This run uses the ASAP7 PDK with modified .lib files. The gates' delay, capacitance and power values were changed, so the results differ from those of the original ASAP7. The other PDK files (.lef, .gds, wire RC) are unchanged.

File: src/rtl/sincos_sched.sv
// Round-robin scheduler sharing one fixed-latency sin/cos pipeline among N_REQ requesters.
// Define SINCOS_SCHED_STATS_EN to add the stat_issued / stat_stall counter outputs.
module sincos_sched #(
  parameter int N_REQ   = 4,
  parameter int ANGLE_W = 27,
  parameter int DATA_W  = 27,
  parameter int LATENCY = 8,
  localparam int ID_W   = (N_REQ > 1) ? $clog2(N_REQ) : 1
) (
  input  logic                       clk,
  input  logic                       rst,
  input  logic [N_REQ-1:0]           req_valid,
  input  logic [N_REQ*ANGLE_W-1:0]   req_angle,
  output logic [N_REQ-1:0]           req_ready,
  output logic                       resp_valid,
  output logic [ID_W-1:0]            resp_id,
  output logic [DATA_W-1:0]          resp_sin,
  output logic [DATA_W-1:0]          resp_cos,
  input  logic                       resp_ready,
  output logic                       sc_en,
  output logic [ANGLE_W-1:0]         sc_angle,
  input  logic [DATA_W-1:0]          sc_sin,
  input  logic [DATA_W-1:0]          sc_cos,
  output logic                       busy
`ifdef SINCOS_SCHED_STATS_EN
  ,
  output logic [31:0]                stat_issued,
  output logic [31:0]                stat_stall
`endif
);

  localparam int unsigned N_U = N_REQ;

  logic [LATENCY-1:0] tag_valid_q, tag_valid_d;
  logic [ID_W-1:0]    tag_id_q [LATENCY];
  logic [ID_W-1:0]    tag_id_d [LATENCY];
  logic [ID_W-1:0]    last_grant_q, last_grant_d;

  logic               advance;
  logic               grant_any;
  logic [ID_W-1:0]    grant_id;
  int unsigned        idx;

  // Output stage is masked during reset so stale tags never surface.
  assign resp_valid = tag_valid_q[LATENCY-1] && !rst;
  assign resp_id    = tag_id_q[LATENCY-1];
  assign resp_sin   = sc_sin;
  assign resp_cos   = sc_cos;
  assign advance    = !resp_valid || resp_ready;
  assign sc_en      = advance;
  assign busy       = (|tag_valid_q) && !rst;

  always_comb begin
    grant_any = 1'b0;
    grant_id  = '0;
    idx       = 0;
    for (int unsigned i = 1; i <= N_U; i++) begin
      idx = (32'(last_grant_q) + i) % N_U;
      if (!grant_any && req_valid[idx]) begin
        grant_any = 1'b1;
        grant_id  = ID_W'(idx);
      end
    end
    if (!advance || rst) begin
      grant_any = 1'b0;
      grant_id  = '0;
    end
  end

  always_comb begin
    req_ready = '0;
    sc_angle  = '0;
    for (int unsigned i = 0; i < N_U; i++) begin
      if (grant_any && grant_id == ID_W'(i)) begin
        req_ready[i] = 1'b1;
        sc_angle     = req_angle[i*ANGLE_W +: ANGLE_W];
      end
    end
  end

  always_comb begin
    tag_valid_d  = tag_valid_q;
    tag_id_d     = tag_id_q;
    last_grant_d = last_grant_q;
    if (advance) begin
      for (int unsigned i = 1; i < LATENCY; i++) begin
        tag_valid_d[i] = tag_valid_q[i-1];
        tag_id_d[i]    = tag_id_q[i-1];
      end
      tag_valid_d[0] = grant_any;
      tag_id_d[0]    = grant_any ? grant_id : '0;
    end
    if (grant_any) begin
      last_grant_d = grant_id;
    end
  end

  always_ff @(posedge clk) begin
    if (rst) begin
      tag_valid_q  <= '0;
      for (int unsigned i = 0; i < LATENCY; i++) begin
        tag_id_q[i] <= '0;
      end
      last_grant_q <= ID_W'(N_REQ - 1);
    end else begin
      tag_valid_q  <= tag_valid_d;
      tag_id_q     <= tag_id_d;
      last_grant_q <= last_grant_d;
    end
  end

`ifdef SINCOS_SCHED_STATS_EN
  logic [31:0] stat_issued_q, stat_issued_d;
  logic [31:0] stat_stall_q, stat_stall_d;

  always_comb begin
    stat_issued_d = stat_issued_q + {31'd0, grant_any};
    stat_stall_d  = stat_stall_q + {31'd0, ~advance};
  end

  always_ff @(posedge clk) begin
    if (rst) begin
      stat_issued_q <= '0;
      stat_stall_q  <= '0;
    end else begin
      stat_issued_q <= stat_issued_d;
      stat_stall_q  <= stat_stall_d;
    end
  end

  assign stat_issued = stat_issued_q;
  assign stat_stall  = stat_stall_q;
`endif

endmodule

File: config.mk
export PLATFORM = asap7
export DESIGN_NAME = sincos_sched
export DESIGN_NICKNAME = d
export VERILOG_FILES = /design/src/rtl/sincos_sched.sv
export SDC_FILE = /design/constraint.sdc
export NUM_CORES = 1
export LEC_CHECK = 0
export ABC_AREA = 1
export BC_NLDM_LIB_FILES = /design/modified/asap7sc7p5t_AO_RVT_FF_nldm_211120.lib /design/modified/asap7sc7p5t_INVBUF_RVT_FF_nldm_220122.lib /design/modified/asap7sc7p5t_OA_RVT_FF_nldm_211120.lib /design/modified/asap7sc7p5t_SIMPLE_RVT_FF_nldm_211120.lib /design/modified/asap7sc7p5t_SEQ_RVT_FF_nldm_220123.lib
export BUFFER_PORTS_ARGS = -buffer_cell BUFx2_ASAP7_75t_R
export CAP_MARGIN = 0
export CORE_ASPECT_RATIO = 0.5
export CORE_MARGIN = 3
export CORE_UTILIZATION = 40
export CORNER = BC
export CTS_CLUSTER_SIZE = 24
export DETAILED_ROUTE_END_ITERATION = 16
export PLACE_DENSITY = 0.81
export REMOVE_ABC_BUFFERS = 1
export SKIP_CTS_REPAIR_TIMING = 1
export SLEW_MARGIN = 20
export SYNTH_ARGS = -nofsm -noshare
export SYNTH_HDL_FRONTEND = slang
export SYNTH_SLANG_ARGS = --single-unit
File: constraint.sdc
# times in ps, capacitances in fF
create_clock -name clk -period 620 [get_ports clk]
set_input_delay 93 -clock clk [delete_from_list [all_inputs] [get_ports clk]]
set_output_delay 93 -clock clk [all_outputs]
set_load 10 [all_outputs]
File: asap7_excerpts/config.mk
# Some lines of asap7/config.mk
# The design's config.mk overrides what is set with ?=.
export DONT_USE_CELLS          = *x1p*_ASAP7* *xp*_ASAP7*
export DONT_USE_CELLS          += SDF* ICG*
export PLACE_DENSITY ?= 0.60
export MIN_ROUTING_LAYER       ?= M2
export MIN_CLK_ROUTING_LAYER   ?= M4
export MAX_ROUTING_LAYER       ?= M7
File: asap7_excerpts/tech.lef
# Some lines of asap7/lef/asap7_tech_1x_201209.lef
LAYER M2
  TYPE ROUTING ;
  DIRECTION HORIZONTAL ;
  WIDTH 0.018 ;
  PITCH 0.045 0.036 ;
END M2
LAYER M3
  TYPE ROUTING ;
  DIRECTION VERTICAL ;
  PITCH 0.036 ;
  WIDTH 0.018 ;
END M3
LAYER M4
  TYPE ROUTING ;
  DIRECTION HORIZONTAL ;
  PITCH 0.048 ;
  WIDTH 0.024 ;
END M4
LAYER M5
  TYPE ROUTING ;
  DIRECTION VERTICAL ;
  PITCH 0.048 ;
  WIDTH 0.024 ;
END M5
LAYER M6
  TYPE ROUTING ;
  DIRECTION HORIZONTAL ;
  PITCH 0.064 ;
  WIDTH 0.032 ;
END M6
LAYER M7
  TYPE ROUTING ;
  DIRECTION VERTICAL ;
  PITCH 0.064 ;
  WIDTH 0.032 ;
  TYPE ROUTING ;
  DIRECTION VERTICAL ;
END M7
# Some lines of asap7/lef/asap7sc7p5t_28_R_1x_220121a.lef
SITE asap7sc7p5t
  CLASS CORE ;
  SIZE 0.054 BY 0.270 ;
END asap7sc7p5t
File: asap7_excerpts/setRC.tcl
# Some lines of asap7/setRC.tcl
# Resistance in kohm and capacitance in fF, per um of wire. Final timing uses extracted values instead.
set_layer_rc -layer M2 -resistance 4.62311E-02 -capacitance 1.84542E-01
set_layer_rc -layer M3 -resistance 3.63251E-02 -capacitance 1.53955E-01
set_layer_rc -layer M4 -resistance 2.03083E-02 -capacitance 1.89434E-01
set_layer_rc -layer M5 -resistance 1.93005E-02 -capacitance 1.71593E-01
set_layer_rc -layer M6 -resistance 1.18619E-02 -capacitance 1.76146E-01
set_layer_rc -layer M7 -resistance 1.25311E-02 -capacitance 1.47030E-01
set_wire_rc -signal -resistance 3.23151E-02 -capacitance 1.73323E-01
set_wire_rc -clock -resistance 5.13971E-02 -capacitance 1.44549E-01
File: asap7_excerpts/modified/cells.lib
/* Modified .lib (not the original ASAP7 values) */
/* An excerpt, not the whole library; the values are the modified ones that the flow read. Cells:
   for some kinds of gate, the type with the most total area after synthesis (run 1). Some cells of
   the worst setup path after layout (run 1) are included. Some of that path's arcs have their delay
   table, with only the index points near the path's slews and loads. Where several tables fit an
   arc's edges, the slowest sets its delay; tables that set no delay on this path are left out. The
   other tables are samples, cut to their first index points. Units and nominal conditions, the same
   in each file, are given once. Everything else is left out. */
/* /design/modified/asap7sc7p5t_AO_RVT_FF_nldm_211120.lib (modified) */
library (asap7sc7p5t_AO_RVT_FF_nldm_211120) {
  delay_model : table_lookup;
  capacitive_load_unit (1,ff);
  leakage_power_unit : "1pW";
  time_unit : "1ps";
  voltage_unit : "1V";
  input_threshold_pct_fall : 50;
  input_threshold_pct_rise : 50;
  nom_voltage : 0.77;
  output_threshold_pct_fall : 50;
  output_threshold_pct_rise : 50;
  slew_lower_threshold_pct_fall : 10;
  slew_lower_threshold_pct_rise : 10;
  slew_upper_threshold_pct_fall : 90;
  slew_upper_threshold_pct_rise : 90;
  lu_table_template (delay_template_7x7_x1) {
    variable_1 : input_net_transition;
    variable_2 : total_output_net_capacitance;
  }
  cell (AO21x1_ASAP7_75t_R) {
    area : 0.08748;
    leakage_power () {
      value : 132.864;
    }
    pin (Y) {
      direction : output;
      function : "(A1 * A2) + (B)";
      max_capacitance : 46.08;
      timing () {
        related_pin : "A1";
        timing_sense : positive_unate;
        timing_type : combinational;
        cell_rise (delay_template_7x7_x1) {
          index_1 ("5, 10");
          index_2 ("0.72, 1.44, 2.88");
          values ( \
            "12.1824, 14.4298, 18.4553", \
            "13.0499, 15.3009, 19.321" \
          );
        }
      }
    }
    pin (A1) {
      direction : input;
      capacitance : 0.874211;
      rise_capacitance : 0.874211;
      fall_capacitance : 0.862352;
    }
    pin (A2) {
      direction : input;
      capacitance : 0.894184;
      rise_capacitance : 0.894184;
      fall_capacitance : 0.893941;
    }
    pin (B) {
      direction : input;
      capacitance : 0.894593;
      rise_capacitance : 0.883813;
      fall_capacitance : 0.894593;
    }
  }
}
/* /design/modified/asap7sc7p5t_INVBUF_RVT_FF_nldm_220122.lib (modified) */
library (asap7sc7p5t_INVBUF_RVT_FF_nldm_211120) {
  lu_table_template (delay_template_7x7_x1) {
    variable_1 : input_net_transition;
    variable_2 : total_output_net_capacitance;
  }
  power_lut_template (power_template_7x7_x1) {
    variable_1 : input_transition_time;
    variable_2 : total_output_net_capacitance;
  }
  cell (BUFx2_ASAP7_75t_R) {
    area : 0.0729;
    leakage_power () {
      value : 66.1037;
    }
    pin (Y) {
      direction : output;
      function : "A";
      max_capacitance : 92.16;
      timing () {
        related_pin : "A";
        timing_sense : positive_unate;
        timing_type : combinational;
        cell_rise (delay_template_7x7_x1) {
          index_1 ("5, 10");
          index_2 ("11.52, 23.04, 46.08");
          values ( \
            "28.3572, 44.3749, 76.287", \
            "29.9713, 45.9845, 77.8927" \
          );
        }
      }
      internal_power () {
        related_pin : "A";
        rise_power (power_template_7x7_x1) {
          index_1 ("5, 10");
          index_2 ("1.44, 2.88");
          values ( \
            "0.153209, 0.160201", \
            "0.148623, 0.154711" \
          );
        }
      }
    }
    pin (A) {
      direction : input;
      capacitance : 0.669369;
      rise_capacitance : 0.669369;
      fall_capacitance : 0.668979;
    }
  }
  cell (INVx1_ASAP7_75t_R) {
    area : 0.04374;
    leakage_power () {
      value : 41.0964;
    }
    pin (Y) {
      direction : output;
      function : "!A";
      max_capacitance : 46.08;
      timing () {
        related_pin : "A";
        timing_sense : negative_unate;
        timing_type : combinational;
        cell_rise (delay_template_7x7_x1) {
          index_1 ("5, 10");
          index_2 ("0.72, 1.44, 2.88");
          values ( \
            "4.47881, 6.18182, 9.51658", \
            "5.75337, 7.632, 10.9517" \
          );
        }
      }
    }
    pin (A) {
      direction : input;
      capacitance : 0.847808;
      rise_capacitance : 0.847761;
      fall_capacitance : 0.847808;
    }
  }
}
/* /design/modified/asap7sc7p5t_OA_RVT_FF_nldm_211120.lib (modified) */
library (asap7sc7p5t_OA_RVT_FF_nldm_211120) {
  lu_table_template (delay_template_7x7_x1) {
    variable_1 : input_net_transition;
    variable_2 : total_output_net_capacitance;
  }
  cell (OA21x2_ASAP7_75t_R) {
    area : 0.10206;
    leakage_power () {
      value : 187.061;
    }
    pin (Y) {
      direction : output;
      function : "(A1 * B) + (A2 * B)";
      max_capacitance : 92.16;
      timing () {
        related_pin : "A2";
        timing_sense : positive_unate;
        timing_type : combinational;
        cell_rise (delay_template_7x7_x1) {
          index_1 ("40, 80, 160");
          index_2 ("1.44, 2.88");
          values ( \
            "18.6694, 20.7742", \
            "22.671, 24.8106", \
            "27.64, 29.9689" \
          );
        }
      }
      timing () {
        related_pin : "B";
        timing_sense : positive_unate;
        timing_type : combinational;
        when : "(A1 * !A2)";
        cell_rise (delay_template_7x7_x1) {
          index_1 ("5, 10, 20, 40");
          index_2 ("1.44, 2.88, 5.76");
          values ( \
            "13.1387, 15.2049, 18.7517", \
            "13.8823, 15.9473, 19.4943", \
            "15.3346, 17.3966, 20.9464", \
            "17.5875, 19.7033, 23.306" \
          );
        }
      }
    }
    pin (A1) {
      direction : input;
      capacitance : 0.871883;
      rise_capacitance : 0.860269;
      fall_capacitance : 0.871883;
    }
    pin (A2) {
      direction : input;
      capacitance : 0.914371;
      rise_capacitance : 0.914371;
      fall_capacitance : 0.914274;
    }
    pin (B) {
      direction : input;
      capacitance : 0.897213;
      rise_capacitance : 0.897213;
      fall_capacitance : 0.887245;
    }
  }
}
/* /design/modified/asap7sc7p5t_SIMPLE_RVT_FF_nldm_211120.lib (modified) */
library (asap7sc7p5t_SIMPLE_RVT_FF_nldm_250407) {
  lu_table_template (delay_template_7x7) {
    variable_1 : input_net_transition;
    variable_2 : total_output_net_capacitance;
  }
  power_lut_template (power_template_7x7) {
    variable_1 : input_transition_time;
    variable_2 : total_output_net_capacitance;
  }
  cell (AND2x2_ASAP7_75t_R) {
    area : 0.08748;
    cell_leakage_power : 104.184;
    leakage_power () {
      value : 104.184;
    }
    pin (Y) {
      direction : output;
      function : "(A * B)";
      max_capacitance : 92.16;
      timing () {
        related_pin : "A";
        timing_sense : positive_unate;
        timing_type : combinational;
        cell_rise (delay_template_7x7) {
          index_1 ("40, 80, 160");
          index_2 ("2.88, 5.76, 11.52");
          values ( \
            "23.5905, 28.2254, 36.6494", \
            "27.236, 31.9381, 40.3875", \
            "31.5286, 36.3652, 44.9234" \
          );
        }
      }
    }
    pin (A) {
      direction : input;
      capacitance : 0.537251;
      rise_capacitance : 0.537251;
      fall_capacitance : 0.526524;
    }
    pin (B) {
      direction : input;
      capacitance : 0.54816;
      rise_capacitance : 0.547332;
      fall_capacitance : 0.54816;
    }
  }
  cell (NAND2x2_ASAP7_75t_R) {
    area : 0.1458;
    pin (Y) {
      direction : output;
      function : "(!A) + (!B)";
      max_capacitance : 92.16;
      timing () {
        related_pin : "B";
        timing_sense : negative_unate;
        timing_type : combinational;
        cell_rise (delay_template_7x7) {
          index_1 ("20, 40");
          index_2 ("23.04, 46.08");
          values ( \
            "32.4918, 56.9213", \
            "38.051, 62.5278" \
          );
        }
        cell_fall (delay_template_7x7) {
          index_1 ("5, 10");
          index_2 ("1.44, 2.88");
          values ( \
            "4.15669, 5.39262", \
            "5.06943, 6.5502" \
          );
        }
      }
    }
    pin (A) {
      direction : input;
      capacitance : 2.26702;
      rise_capacitance : 2.26702;
      fall_capacitance : 2.19909;
    }
    pin (B) {
      direction : input;
      capacitance : 2.3995;
      rise_capacitance : 2.39539;
      fall_capacitance : 2.3995;
    }
  }
  cell (NAND3x1_ASAP7_75t_R) {
    area : 0.16038;
    cell_leakage_power : 88.422;
    leakage_power () {
      value : 88.422;
    }
    pin (Y) {
      direction : output;
      function : "(!A) + (!B) + (!C)";
      max_capacitance : 46.08;
      internal_power () {
        related_pin : "C";
        rise_power (power_template_7x7) {
          index_1 ("5, 10");
          index_2 ("0.72, 1.44, 2.88");
          values ( \
            "0.984523, 0.986418, 0.987511", \
            "0.968882, 0.970647, 0.974948" \
          );
        }
      }
    }
    pin (A) {
      direction : input;
      capacitance : 1.53433;
      rise_capacitance : 1.52957;
      fall_capacitance : 1.53433;
    }
    pin (B) {
      direction : input;
      capacitance : 1.49252;
      rise_capacitance : 1.49252;
      fall_capacitance : 1.44405;
    }
    pin (C) {
      direction : input;
      capacitance : 1.44008;
      rise_capacitance : 1.44008;
      fall_capacitance : 1.38641;
    }
  }
  cell (NOR2x2_ASAP7_75t_R) {
    area : 0.1458;
    cell_leakage_power : 133.953;
    leakage_power () {
      value : 133.953;
    }
    pin (Y) {
      direction : output;
      function : "(!A * !B)";
      max_capacitance : 92.16;
      timing () {
        related_pin : "B";
        timing_sense : negative_unate;
        timing_type : combinational;
        cell_fall (delay_template_7x7) {
          index_1 ("40, 80, 160");
          index_2 ("2.88, 5.76");
          values ( \
            "20.0706, 27.5821", \
            "25.7464, 35.6515", \
            "33.3347, 46.2253" \
          );
        }
      }
    }
    pin (A) {
      direction : input;
      capacitance : 2.40347;
      rise_capacitance : 2.32421;
      fall_capacitance : 2.40347;
    }
    pin (B) {
      direction : input;
      capacitance : 2.5383;
      rise_capacitance : 2.5383;
      fall_capacitance : 2.53349;
    }
  }
}
/* /design/modified/asap7sc7p5t_SEQ_RVT_FF_nldm_220123.lib (modified) */
library (asap7sc7p5t_SEQ_RVT_FF_nldm_220123) {
  lu_table_template (delay_template_7x7) {
    variable_1 : input_net_transition;
    variable_2 : total_output_net_capacitance;
  }
  power_lut_template (passive_power_template_7x1) {
    variable_1 : input_transition_time;
  }
  cell (DFFHQNx1_ASAP7_75t_R) {
    area : 0.2916;
    leakage_power () {
      value : 206.456;
    }
    pin (QN) {
      direction : output;
      function : "IQN";
      max_capacitance : 46.08;
      timing () {
        related_pin : "CLK";
        timing_sense : non_unate;
        timing_type : rising_edge;
        cell_rise (delay_template_7x7) {
          index_1 ("5, 10");
          index_2 ("0.72, 1.44, 2.88");
          values ( \
            "36.1177, 39.6822, 45.5102", \
            "37.8007, 41.3227, 47.1573" \
          );
        }
      }
    }
    pin (CLK) {
      direction : input;
      capacitance : 0.610752;
      rise_capacitance : 0.605415;
      fall_capacitance : 0.610752;
      internal_power () {
        when : "(!D * !QN)";
        fall_power (passive_power_template_7x1) {
          index_1 ("5, 10");
          values ( \
            "0.627747, 0.62268" \
          );
        }
      }
    }
    pin (D) {
      direction : input;
      capacitance : 0.726979;
      rise_capacitance : 0.726979;
      fall_capacitance : 0.72453;
    }
    ff (IQN,IQNN) {
      clocked_on : "CLK";
      next_state : "!D";
    }
  }
}
(results with the modified .lib)
; ---- Cells and area after synthesis (run 1), for the excerpt's cell types
[synth_cells_by_type]
columns = lib_cell, n, total_area_um2
row1 = NAND3x1, 90, 14.434
row2 = DFFHQNx1, 26, 7.582
row3 = BUFx2, 72, 5.249
row4 = INVx1, 90, 3.937
row5 = AO21x1, 41, 3.587
row6 = OA21x2, 30, 3.062
row7 = NAND2x2, 3, 0.437
row8 = AND2x2, 2, 0.175
row9 = NOR2x2, 1, 0.146
row10 = other types (11), 118, 11.562
row11 = all cells, 473, 50.170

; ---- Cell delays on the worst setup path of the routed design (run 1)
; Extracted parasitics: loads include the wires, and delays are computed at the effective capacitance, not at the whole load.
[layout_path_start]
kind = in2out
input_arrival_ps = 93.0
[layout_path_arcs]
columns = lib_cell, pins, edges, wire_delay_in_ps, input_transition_ps, load_fF, cell_delay_ps, out_arrival_ps
row1 = BUFx2, A -> Y, rise -> rise, 0.1, 0.4, 26.94, 46.0, 139.1
row2 = NOR2x2, B -> Y, rise -> fall, 4.5, 93.9, 3.31, 28.5, 172.1
row3 = NAND2x2, B -> Y, fall -> rise, 0.3, 35.7, 29.20, 40.2, 212.6
row4 = AND2x2, A -> Y, rise -> rise, 8.0, 83.3, 3.92, 29.0, 249.6
row5 = OA21x2, B -> Y, rise -> rise, 0.2, 18.0, 2.55, 16.5, 266.3
row6 = NAND2x2, B -> Y, rise -> fall, 0.3, 9.9, 2.53, 6.1, 272.7
row7 = BUFx3, A -> Y, fall -> fall, 0.1, 8.7, 48.03, 46.9, 319.7
row8 = NAND3x2, B -> Y, fall -> rise, 6.3, 98.6, 29.84, 60.3, 386.3
row9 = OA21x2, A2 -> Y, rise -> rise, 12.5, 101.1, 1.24, 23.7, 422.4
row10 = NAND2x1, B -> Y, rise -> fall, 0.1, 8.3, 0.74, 4.7, 427.2
row11 = BUFx2, A -> Y, fall -> fall, 0.0, 5.5, 10.57, 25.8, 453.0
[layout_capture]
arrival_time_ps = 454.5
required_ps = 527.0
setup_slack_ps = 72.5

(results with the modified .lib)
==> results.md, run 1 <==
* VDD IR-drop max at approximately 1.9 mV
* Fin Setup TNS at 0 ps
* P_int at roughly 0.13 mW
* Hold path start: tag_id_q[14]
* WP data arrival at approximately 450 ps
* Die area at just over 300 µm²
* Drt first-iter violations at 135
* Setup CP Type: primary input to output pin
* Final GP Congestion at 0.530
* Cell Pwr Density at 6170 mW/mm²
* Crit end category: output pin
* FF-to-FF Start: last_grant_q[0]
* Hold Path Class: flop to flop
* Status: complete, no violations
* WL/cell at roughly 2.7 µm
* Worst Tran Pin Value at approximately 130 ps
* Max transition margin at 0.583
* Core outline area at between 100 and 150 µm²
* Seq/Total Area, Yosys at 0.151
* H-tree depth at 1
* Tmin final at 547 ps
* Syn-to-layout area delta at 12.3%
* Worst-Skew Late Latency at 44 ps
* Clock power frac at 0.090
* Netlist cell types at 20
* Crit. Startpoint: rst
* RSZ-0062 raised after global routing: no
* Detailed Route WL at 1640 µm
* Num Clock Sinks at 26
* First-pass GRT wire length at between 2000 and 2500 µm
* Die Y at 13.9 µm
* TritonRoute pass-1 iters at 4
* Slew Limit Fails at 0
* CTS tree: done
* Clock slew at reported path FFs at 24 ps
* I/O pin total at 259
* Psw at approximately 0.22 mW
* Synthesized area per cell at roughly 0.11 µm²
* Final Hold Fails at 0
* Largest net degree at the start of global routing at 40
* Number of buffers created by CTS at 3
* Vias at 3975
* Port Buffers at 150
* Layout Nets at ~720
* Synth Cell Area at 50.2 µm²
* Synthesized flop and latch total at 26
* Ys Warns at 1
* Vias in the first global route at 3867
* Seq pwr share at 0.185
* Worst Clk Skew at roughly 3 ps
* Max Root-Sink Buffers at 2
* DRC violations left at 0
* Synth Instances at between 400 and 500
* Chip width at around 22 µm
* Max FO, Critical Path at 31
* CTS Root Cell: BUFx4
* Setup violators final at 0
* Tot Pwr at about 0.35 mW
* Initial Util at 0.421
* Num rows at 28
* Fmax at 1.83 GHz
* Via/cell ratio at between 6 and 7
* Ant. Diodes at 0
* HPWL Detailed at ~1400 µm
* Comb power frac at 0.725
* Sw Share at 0.636
* Max cap viols at 0
* Critical path data required time at ~530 ps
* GRT Overall Usage at 0.0619
* Flop2flop setup slack at roughly 330 ps
* Overflow after GRT at 0
* Leak Pwr at 36.7 nW
* Final ANT Viol Nets at 0
* CP Launch Type: primary input
* Share of layout cells above drive strength 1 at 0.366
* Period utilization at 0.883
kinds of logic after synthesis:
group / after synthesis / share of synthesized area
flops: 26 / 0.151
simple gates: 191 / 0.473
buf+inv: 179 / 0.229
compound gates: 77 / 0.146
through the flow:
stage | area [µm²] | setup slack (ps) | hold slack, ps | util | cells
CTS | 56.4 | 82.3 | 39.0 | 0.473 | 603
floorplan | 42.9 | 38.9 | 37.0 | - | 388
global route | 56.4 | 63.2 | 40.1 | 0.473 | 603
global placement | 56.0 | 85.8 | 37.9 | 0.470 | 599
detailed placement | 56.0 | 81.9 | 38.2 | 0.470 | 599
finish | 56.4 | 72.5 | 39.0 | 0.473 | 603
placed cells by master (no fill, tap or decap), drive strengths merged:
cell    synthesis  final
NAND2          94     94
AND2            2      2
BUF            85    158
DFFHQN         26     26
NAND3          91     91
AO21           41     41
OA21           30     30
AND4            1      1
AND5            1      1
INV            94     95
NOR2            2      2
OAI21           6      6
worst paths after layout:
check                     to  cells after the start
min             tag_id_q[14]                      1
max              sc_angle[2]                     11
min reg2reg     tag_id_q[14]                      1
max reg2reg  last_grant_q[0]                     11
flip-flops by register name (all words and copies together) (netlist names):
name	cells
tag_id_q	14
tag_valid_q	8
last_grant_q	2
resp_id	2
per-layer routing:
layer,GRT usage,routed length [µm],up-vias
M1,-,-,1560
M3,0.0739,447,260
M2,0.0867,406,1829
M7,0,0,-
M6,0.0344,99,8
M5,0.0835,417,64
M4,0.0559,271,254
layout make-up:
class / count / area [µm²]
clock inverters: 1 / 0.0729
fillers: 647 / 62.9
well taps: 56 / 1.63
repair buffers: 155 / 11.5
multi-input cells: 268 / 31.1
clock buffers: 3 / 0.306
inverters: 94 / 4.17
flip-flops and latches: 26 / 7.58
synth_stat cells, drive strengths merged:
cell	n	area share
NAND2	94	0.17
OAI21	6	0.014
NOR2	2	0.0046
OA21	30	0.061
INV	94	0.083
AO21	41	0.071
AND2	2	0.0035
AND4	1	0.0020
AND5	1	0.0023
DFFHQN	26	0.15
NAND3	91	0.29
BUF	85	0.15
power by group through the flow:
stage	Combinational [mW]	Sequential (mW)	Clock, mW
finish	0.252	0.0644	0.0311
global route	0.262	0.0647	0.0335
CTS	0.254	0.0644	0.0317
detailed placement	0.254	0.0666	0
global placement	0.252	0.0665	0
floorplan	0.205	0.0660	0
critical path: stages:
cell,delay [ps]
BUFx2,46
NOR2x2,29
NAND2x2,40
AND2x2,29
OA21x2,17
NAND2x2,6
BUFx3,47
NAND3x2,60
OA21x2,24
NAND2x1,5
BUFx2,26
Note: power is estimated with default switching activity, not from simulation.
==> inputs of run 2 (changes only) <==
--- a/config.mk
+++ b/config.mk
@@ -10,12 +10,13 @@
 export BUFFER_PORTS_ARGS = -buffer_cell BUFx2_ASAP7_75t_R
 export CAP_MARGIN = 0
 export CORE_ASPECT_RATIO = 0.5
-export CORE_MARGIN = 3
-export CORE_UTILIZATION = 40
+export CORE_MARGIN = 1.5
+export CORE_UTILIZATION = 49
 export CORNER = BC
 export CTS_CLUSTER_SIZE = 24
 export DETAILED_ROUTE_END_ITERATION = 16
-export PLACE_DENSITY = 0.81
+export GPL_TIMING_DRIVEN = 0
+export PLACE_DENSITY = 0.94
 export REMOVE_ABC_BUFFERS = 1
 export SKIP_CTS_REPAIR_TIMING = 1
 export SLEW_MARGIN = 20
(results with the modified .lib)
==> run 2 against run 1 <==
Net effect: combinational power increased by 3%; cell area grew 1.6%; fmax fell by 4.7%; hold slack lost 0.12 ps; via count about the same; flip-flop and latch count unchanged; critical path depth rose by 3; utilization increased by 10 points; register-to-register slack improved by 6 ps; non-clock buffer count did not move; final cell count decreased by 0.50%; critical path type unchanged.
==> results.md, run 2 (synthesis results as in run 1) <==
* Status: complete, no violations
* Die Y at 10.2 µm
* WL/cell at 2.41 µm
* Setup violators final at 0
* Core outline area at ~100 µm²
* Final Hold Fails at 0
* Max cap viols at 0
* Slowest-stage cell, CP: INVx3
* Drt first-iter violations at 46
* Number of buffers created by CTS at 3
* Layout Nets at ~720
* Fin Setup TNS at 0 ps
* Vias at a little under 4000
* Slew Limit Fails at 0
* I/O pin total at 259
* Fmax at between 1.5 and 2 GHz
* Setup CP Type: primary input to output pin
* GRT Overall Usage at 0.0937
* Area post-placement at about 56 µm²
* Clock power frac at 0.089
* Final ANT Viol Nets at 0
* Crit end category: output pin
* Seq pwr share at 0.181
* Share of layout cells above drive strength 1 at 0.365
* Largest regs: tag_id_q (14), tag_valid_q (8)
* VDD IR-drop max at ~1.3 mV
* Tot Pwr at ~0.36 mW
* Psw at between 0.2 and 0.25 mW
* Ant. Diodes at 0
* Worst path buffer plus inverter count at 6
* HPWL Detailed at ~1200 µm
* Comb power frac at 0.730
* WP data arrival at between 400 and 500 ps
* Leak Pwr at 37.7 nW
* # fillers at 520
* Top reg by flops: tag_id_q
* Overflow after GRT at 0
* First-pass GRT wire length at between 2000 and 2500 µm
* P_int at 0.134 mW
* CTS tree: done
* Worst Tran Pin Value at ~130 ps
* Worst-Skew Late Latency at ~44 ps
* Chip width at 17.3 µm
* Final GP Congestion at 0.505
* Largest net degree at the start of global routing at between 50 and 60
* Num rows at 26
* Sw Share at 0.624
* Crit-path leading delay family: buffers and inverters
* Initial Util at 0.501
* H-tree depth at 1
* Clock slew at reported path FFs at about 23 ps
* Port Buffers at 150
* DRC violations left at 0
* Vias in the first global route at about 3800
* Final instance area at 57.3 µm²
* Max FO, Critical Path at 27
* CTS Root Cell: BUFx4
* Critical path data required time at approximately 530 ps
* CP Launch Type: primary input
* Placed cell count at between 500 and 600
* Num Clock Sinks at 26
* RSZ-0062 raised after global routing: no
* Worst Clk Skew at 2.71 ps
* Detailed Route WL at ~1400 µm
* Final Util at 0.572
* Period utilization at 0.927
* Via/cell ratio at between 6 and 7
* Hold Path Class: flop to flop
* TritonRoute pass-1 iters at 5
* CP cell instances: BUFx2 > NOR2x2 > NAND2x2 > AND2x2 > OA21x2 > NAND2x2 > INVx3 > BUFx16f > BUFx16f > NAND3x1 > NAND2x1 > INVx1 > NAND2x1 > BUFx2
* Most frequent cells in the layout: BUFx2, NAND2x1, INVx1, NAND3x1, AO21x1
* Max Root-Sink Buffers at 2
* Max FFs per register at 14
* Max transition margin at 0.584
* Cell Pwr Density at between 6000 and 7000 mW/mm²
* Syn-to-layout area delta at 14.2%
* Tmin final at roughly 570 ps
* Die area at about 180 µm²
* Fin cells at 600
* Commonest non-fill, non-tap cell in the layout: BUFx2
* CP max stage delay at approximately 44 ps
==> run 2: cell types whose count changed in the layout (fill, tap and decap cells not counted), sizes merged <==
cell	delta
NAND2	+1
INV	-1
BUF	+1
==> run 2: final cells by class <==
cell class / instances / area (µm²) / share of cell area
clock buffer: 4 / 0.423 / 0.00738
inverter: 94 / 4.20 / 0.0733
tap: 52 / 1.52 / 0.0265
timing repair buffer: 155 / 12.4 / 0.216
multi-input combinational: 269 / 31.2 / 0.545
sequential: 26 / 7.58 / 0.132
==> run 2: metrics by stage <==
| stage | setup WS (ps) | hold WS, ps |
|---|---|---|
| global placement | -53.3 | 37.5 |
| CTS | 7.83 | 38.8 |
| global route | 31.2 | 40.2 |
| floorplan | 38.9 | 37.0 |
| detailed placement | 4.98 | 38.1 |
| finish | 45.5 | 38.9 |
==> run 2: final timing paths <==
check	slack (ps)	endpoint	depth (start not counted)	from
min reg2reg	39	tag_id_q[14]	1	tag_id_q[14]
max	45	sc_angle[0]	14	rst
max reg2reg	331	last_grant_q[0]	10	last_grant_q[0]
min	39	tag_id_q[14]	1	tag_id_q[14]
==> run 2: power by group through the flow <==
| stage | logic [mW] | registers, mW | clock network, mW |
|---|---|---|---|
| 2_1_floorplan | 0.205 | 0.0660 | 0 |
| 3_3_place_gp | 0.252 | 0.0665 | 0 |
| 3_5_place_dp | 0.259 | 0.0665 | 0 |
| 4_1_cts | 0.259 | 0.0643 | 0.0317 |
| 5_1_grt | 0.268 | 0.0646 | 0.0335 |
| 6_report | 0.259 | 0.0643 | 0.0315 |
==> run 2: layer usage <==
metal	wire (µm)	GRT usage	up-vias
M6	126	0.0823	14
M5	240	0.0750	80
M2	383	0.149	1837
M7	1	0	-
M3	456	0.129	273
M4	239	0.0726	207
M1	-	-	1562
==> run 2: worst register-to-register path, delay by kind of cell, from the launching register on <==
family | cells | stage delay, ps
and+or+nand+nor | 7 | 136
buffers and inverters | 2 | 47
DFF | 1 | 84
AOI/OAI and AO/OA | 1 | 26
==> inputs of run 3 (changes only) <==
--- a/config.mk
+++ b/config.mk
@@ -16,7 +16,7 @@
 export CTS_CLUSTER_SIZE = 24
 export DETAILED_ROUTE_END_ITERATION = 16
 export GPL_TIMING_DRIVEN = 0
-export PLACE_DENSITY = 0.94
+export PLACE_DENSITY = 0.89
 export REMOVE_ABC_BUFFERS = 1
 export SKIP_CTS_REPAIR_TIMING = 1
 export SLEW_MARGIN = 20
(results with the modified .lib)
==> run 3 against run 2 <==
Net effect: flip-flop and latch count unchanged; utilization about the same; clock-buffer cell count decreased by 1; fmax decreased by 3.4%; sequential power about the same; worst setup slack got worse by 20 ps; critical path depth decreased by 1; non-clock buffer count increased by 1; first-iteration DRC count decreased by 52%; hold slack got worse by 0.18 ps; combinational power about the same; cell area about the same.
==> results.md, run 3 (synthesis results as in run 1) <==
* CP cell instances: BUFx2 > NOR2x2 > NAND2x2 > AND2x2 > OA21x2 > NAND2x2 > INVx3 > BUFx16f > NAND3x1 > NAND2x1 > INVx1 > NAND2x1 > BUFx2
* First-pass GRT wire length at 2050 µm
* Status: complete, no violations
* CTS tree: done
* Final Hold Fails at 0
* Critical path data required time at 527 ps
* Setup CP Type: primary input to output pin
* Max Root-Sink Buffers at 2
* Psw at around 0.22 mW
* DRC violations left at 0
* CTS Root Cell: BUFx4
* Commonest non-fill, non-tap cell in the layout: BUFx2
* Most frequent cells in the layout: BUFx2, NAND2x1, INVx1, NAND3x1, AO21x1
* I/O pin total at 259
* Largest net degree at the start of global routing at 57
* Setup violators final at 0
* Core outline area at about 100 µm²
* WL/cell at approximately 2.4 µm
* TritonRoute pass-1 iters at 4
* Num Clock Sinks at 26
* Worst path buffer plus inverter count at 5
* Worst Clk Skew at between 2 and 2.5 ps
* GRT Overall Usage at 0.0955
* VDD IR-drop max at 1.46 mV
* HPWL Detailed at between 1000 and 1500 µm
* Num rows at 26
* Final ANT Viol Nets at 0
* Fin Setup TNS at 0 ps
* Chip width at roughly 17 µm
* Fmax at 1.68 GHz
* Largest regs: tag_id_q (14), tag_valid_q (8)
* Top reg by flops: tag_id_q
* Final instance area at about 57 µm²
* Max cap viols at 0
* Cell Pwr Density at roughly 6200 mW/mm²
* Seq pwr share at 0.182
* Ant. Diodes at 0
* WP data arrival at 502 ps
* Max FFs per register at 14
* Clock slew at reported path FFs at about 23 ps
* P_int at approximately 0.13 mW
* Vias at around 3900
* Port Buffers at 150
* Max FO, Critical Path at 32
* Tmin final at slightly below 600 ps
* Final Util at 0.572
* Hold Path Class: flop to flop
* Die area at roughly 180 µm²
* Slowest-stage cell, CP: INVx3
* Worst-Skew Late Latency at 44 ps
* Share of layout cells above drive strength 1 at 0.367
* CP max stage delay at 59 ps
* Layout Nets at between 700 and 800
* Drt first-iter violations at 22
* Via/cell ratio at 6.49
* H-tree depth at 1
* Period utilization at 0.959
* Detailed Route WL at around 1500 µm
* Max transition margin at 0.499
* Leak Pwr at roughly 38 nW
* CP Launch Type: primary input
* Final GP Congestion at between 0.5 and 0.6
* Syn-to-layout area delta at 14.1%
* Crit-path leading delay family: simple AND/OR/NAND/NOR gates
* Slew Limit Fails at 0
* # fillers at roughly 500
* Initial Util at 0.501
* Worst Tran Pin Value at 160 ps
* Comb power frac at 0.732
* RSZ-0062 raised after global routing: no
* Clock power frac at 0.086
* Number of buffers created by CTS at 3
* Die Y at between 10 and 15 µm
* Overflow after GRT at 0
* Area post-placement at 56.5 µm²
* Vias in the first global route at 3696
* Sw Share at 0.626
* Crit end category: output pin
run 3: changes by cell type in the layout (fill, tap and decap cells not counted):
cell	delta
INVx3	+1
BUFx10	-1
BUFx12	+1
BUFx4f	-1
BUFx12f	+1
BUFx6f	+1
BUFx16f	-1
NAND2x1	-1
run 3: power by group through the flow:
stage	sequential, mW	combinational, mW	clock, mW
finish	0.0643	0.259	0.0305
global route	0.0647	0.268	0.0326
CTS	0.0643	0.259	0.0309
detailed placement	0.0665	0.259	0
global placement	0.0665	0.252	0
floorplan	0.0660	0.205	0
run 3: worst reg2reg max path, stage delays in order (launching register included):
cell      delay, ps
DFFHQNx1         83
INVx2            35
NAND2x1          18
NAND2x1          13
NAND2x2          14
INVx1            12
NAND3x1          12
NAND3x1           9
NAND2x2          57
OA21x2           30
NAND2x1           5
run 3: metrics by stage:
step | hold slack [ps] | power, mW | instances | setup slack [ps]
5_1_grt | 39.7 | 0.365 | 600 | 16.9
3_3_place_gp | 37.6 | 0.319 | 590 | -47.8
4_1_cts | 38.7 | 0.355 | 599 | 29.0
3_5_place_dp | 38.1 | 0.326 | 595 | 28.6
6_report | 38.7 | 0.354 | 600 | 25.3
2_1_floorplan | 37.0 | 0.271 | 388 | 38.9
run 3: worst paths after layout:
check / slack (ps) / end / start / cells past startpoint
worst min-delay path: 39 / tag_id_q[14] / tag_id_q[14] / 1
worst max register to register: 334 / last_grant_q[0] / last_grant_q[0] / 10
worst max-delay path: 25 / sc_angle[19] / rst / 13
worst min register to register: 39 / tag_id_q[14] / tag_id_q[14] / 1
run 3: area by class of cell:
cell class,instances,area (µm²),area share
Multi-Input combinational cell,268,31.1,0.543
Timing Repair Buffer,156,12.5,0.218
Sequential cell,26,7.58,0.132
Inverter,94,4.20,0.0733
Tap cell,52,1.52,0.0265
Clock buffer,3,0.306,0.00535
Clock inverter,1,0.0729,0.00127
run 3: metal layers:
layer	global-route usage	wire, µm	vias to the layer above
M1	-	-	1561
M4	0.0840	265	192
M3	0.138	457	251
M5	0.0576	205	82
M2	0.153	397	1797
M6	0.0809	124	12
M7	0	1	-
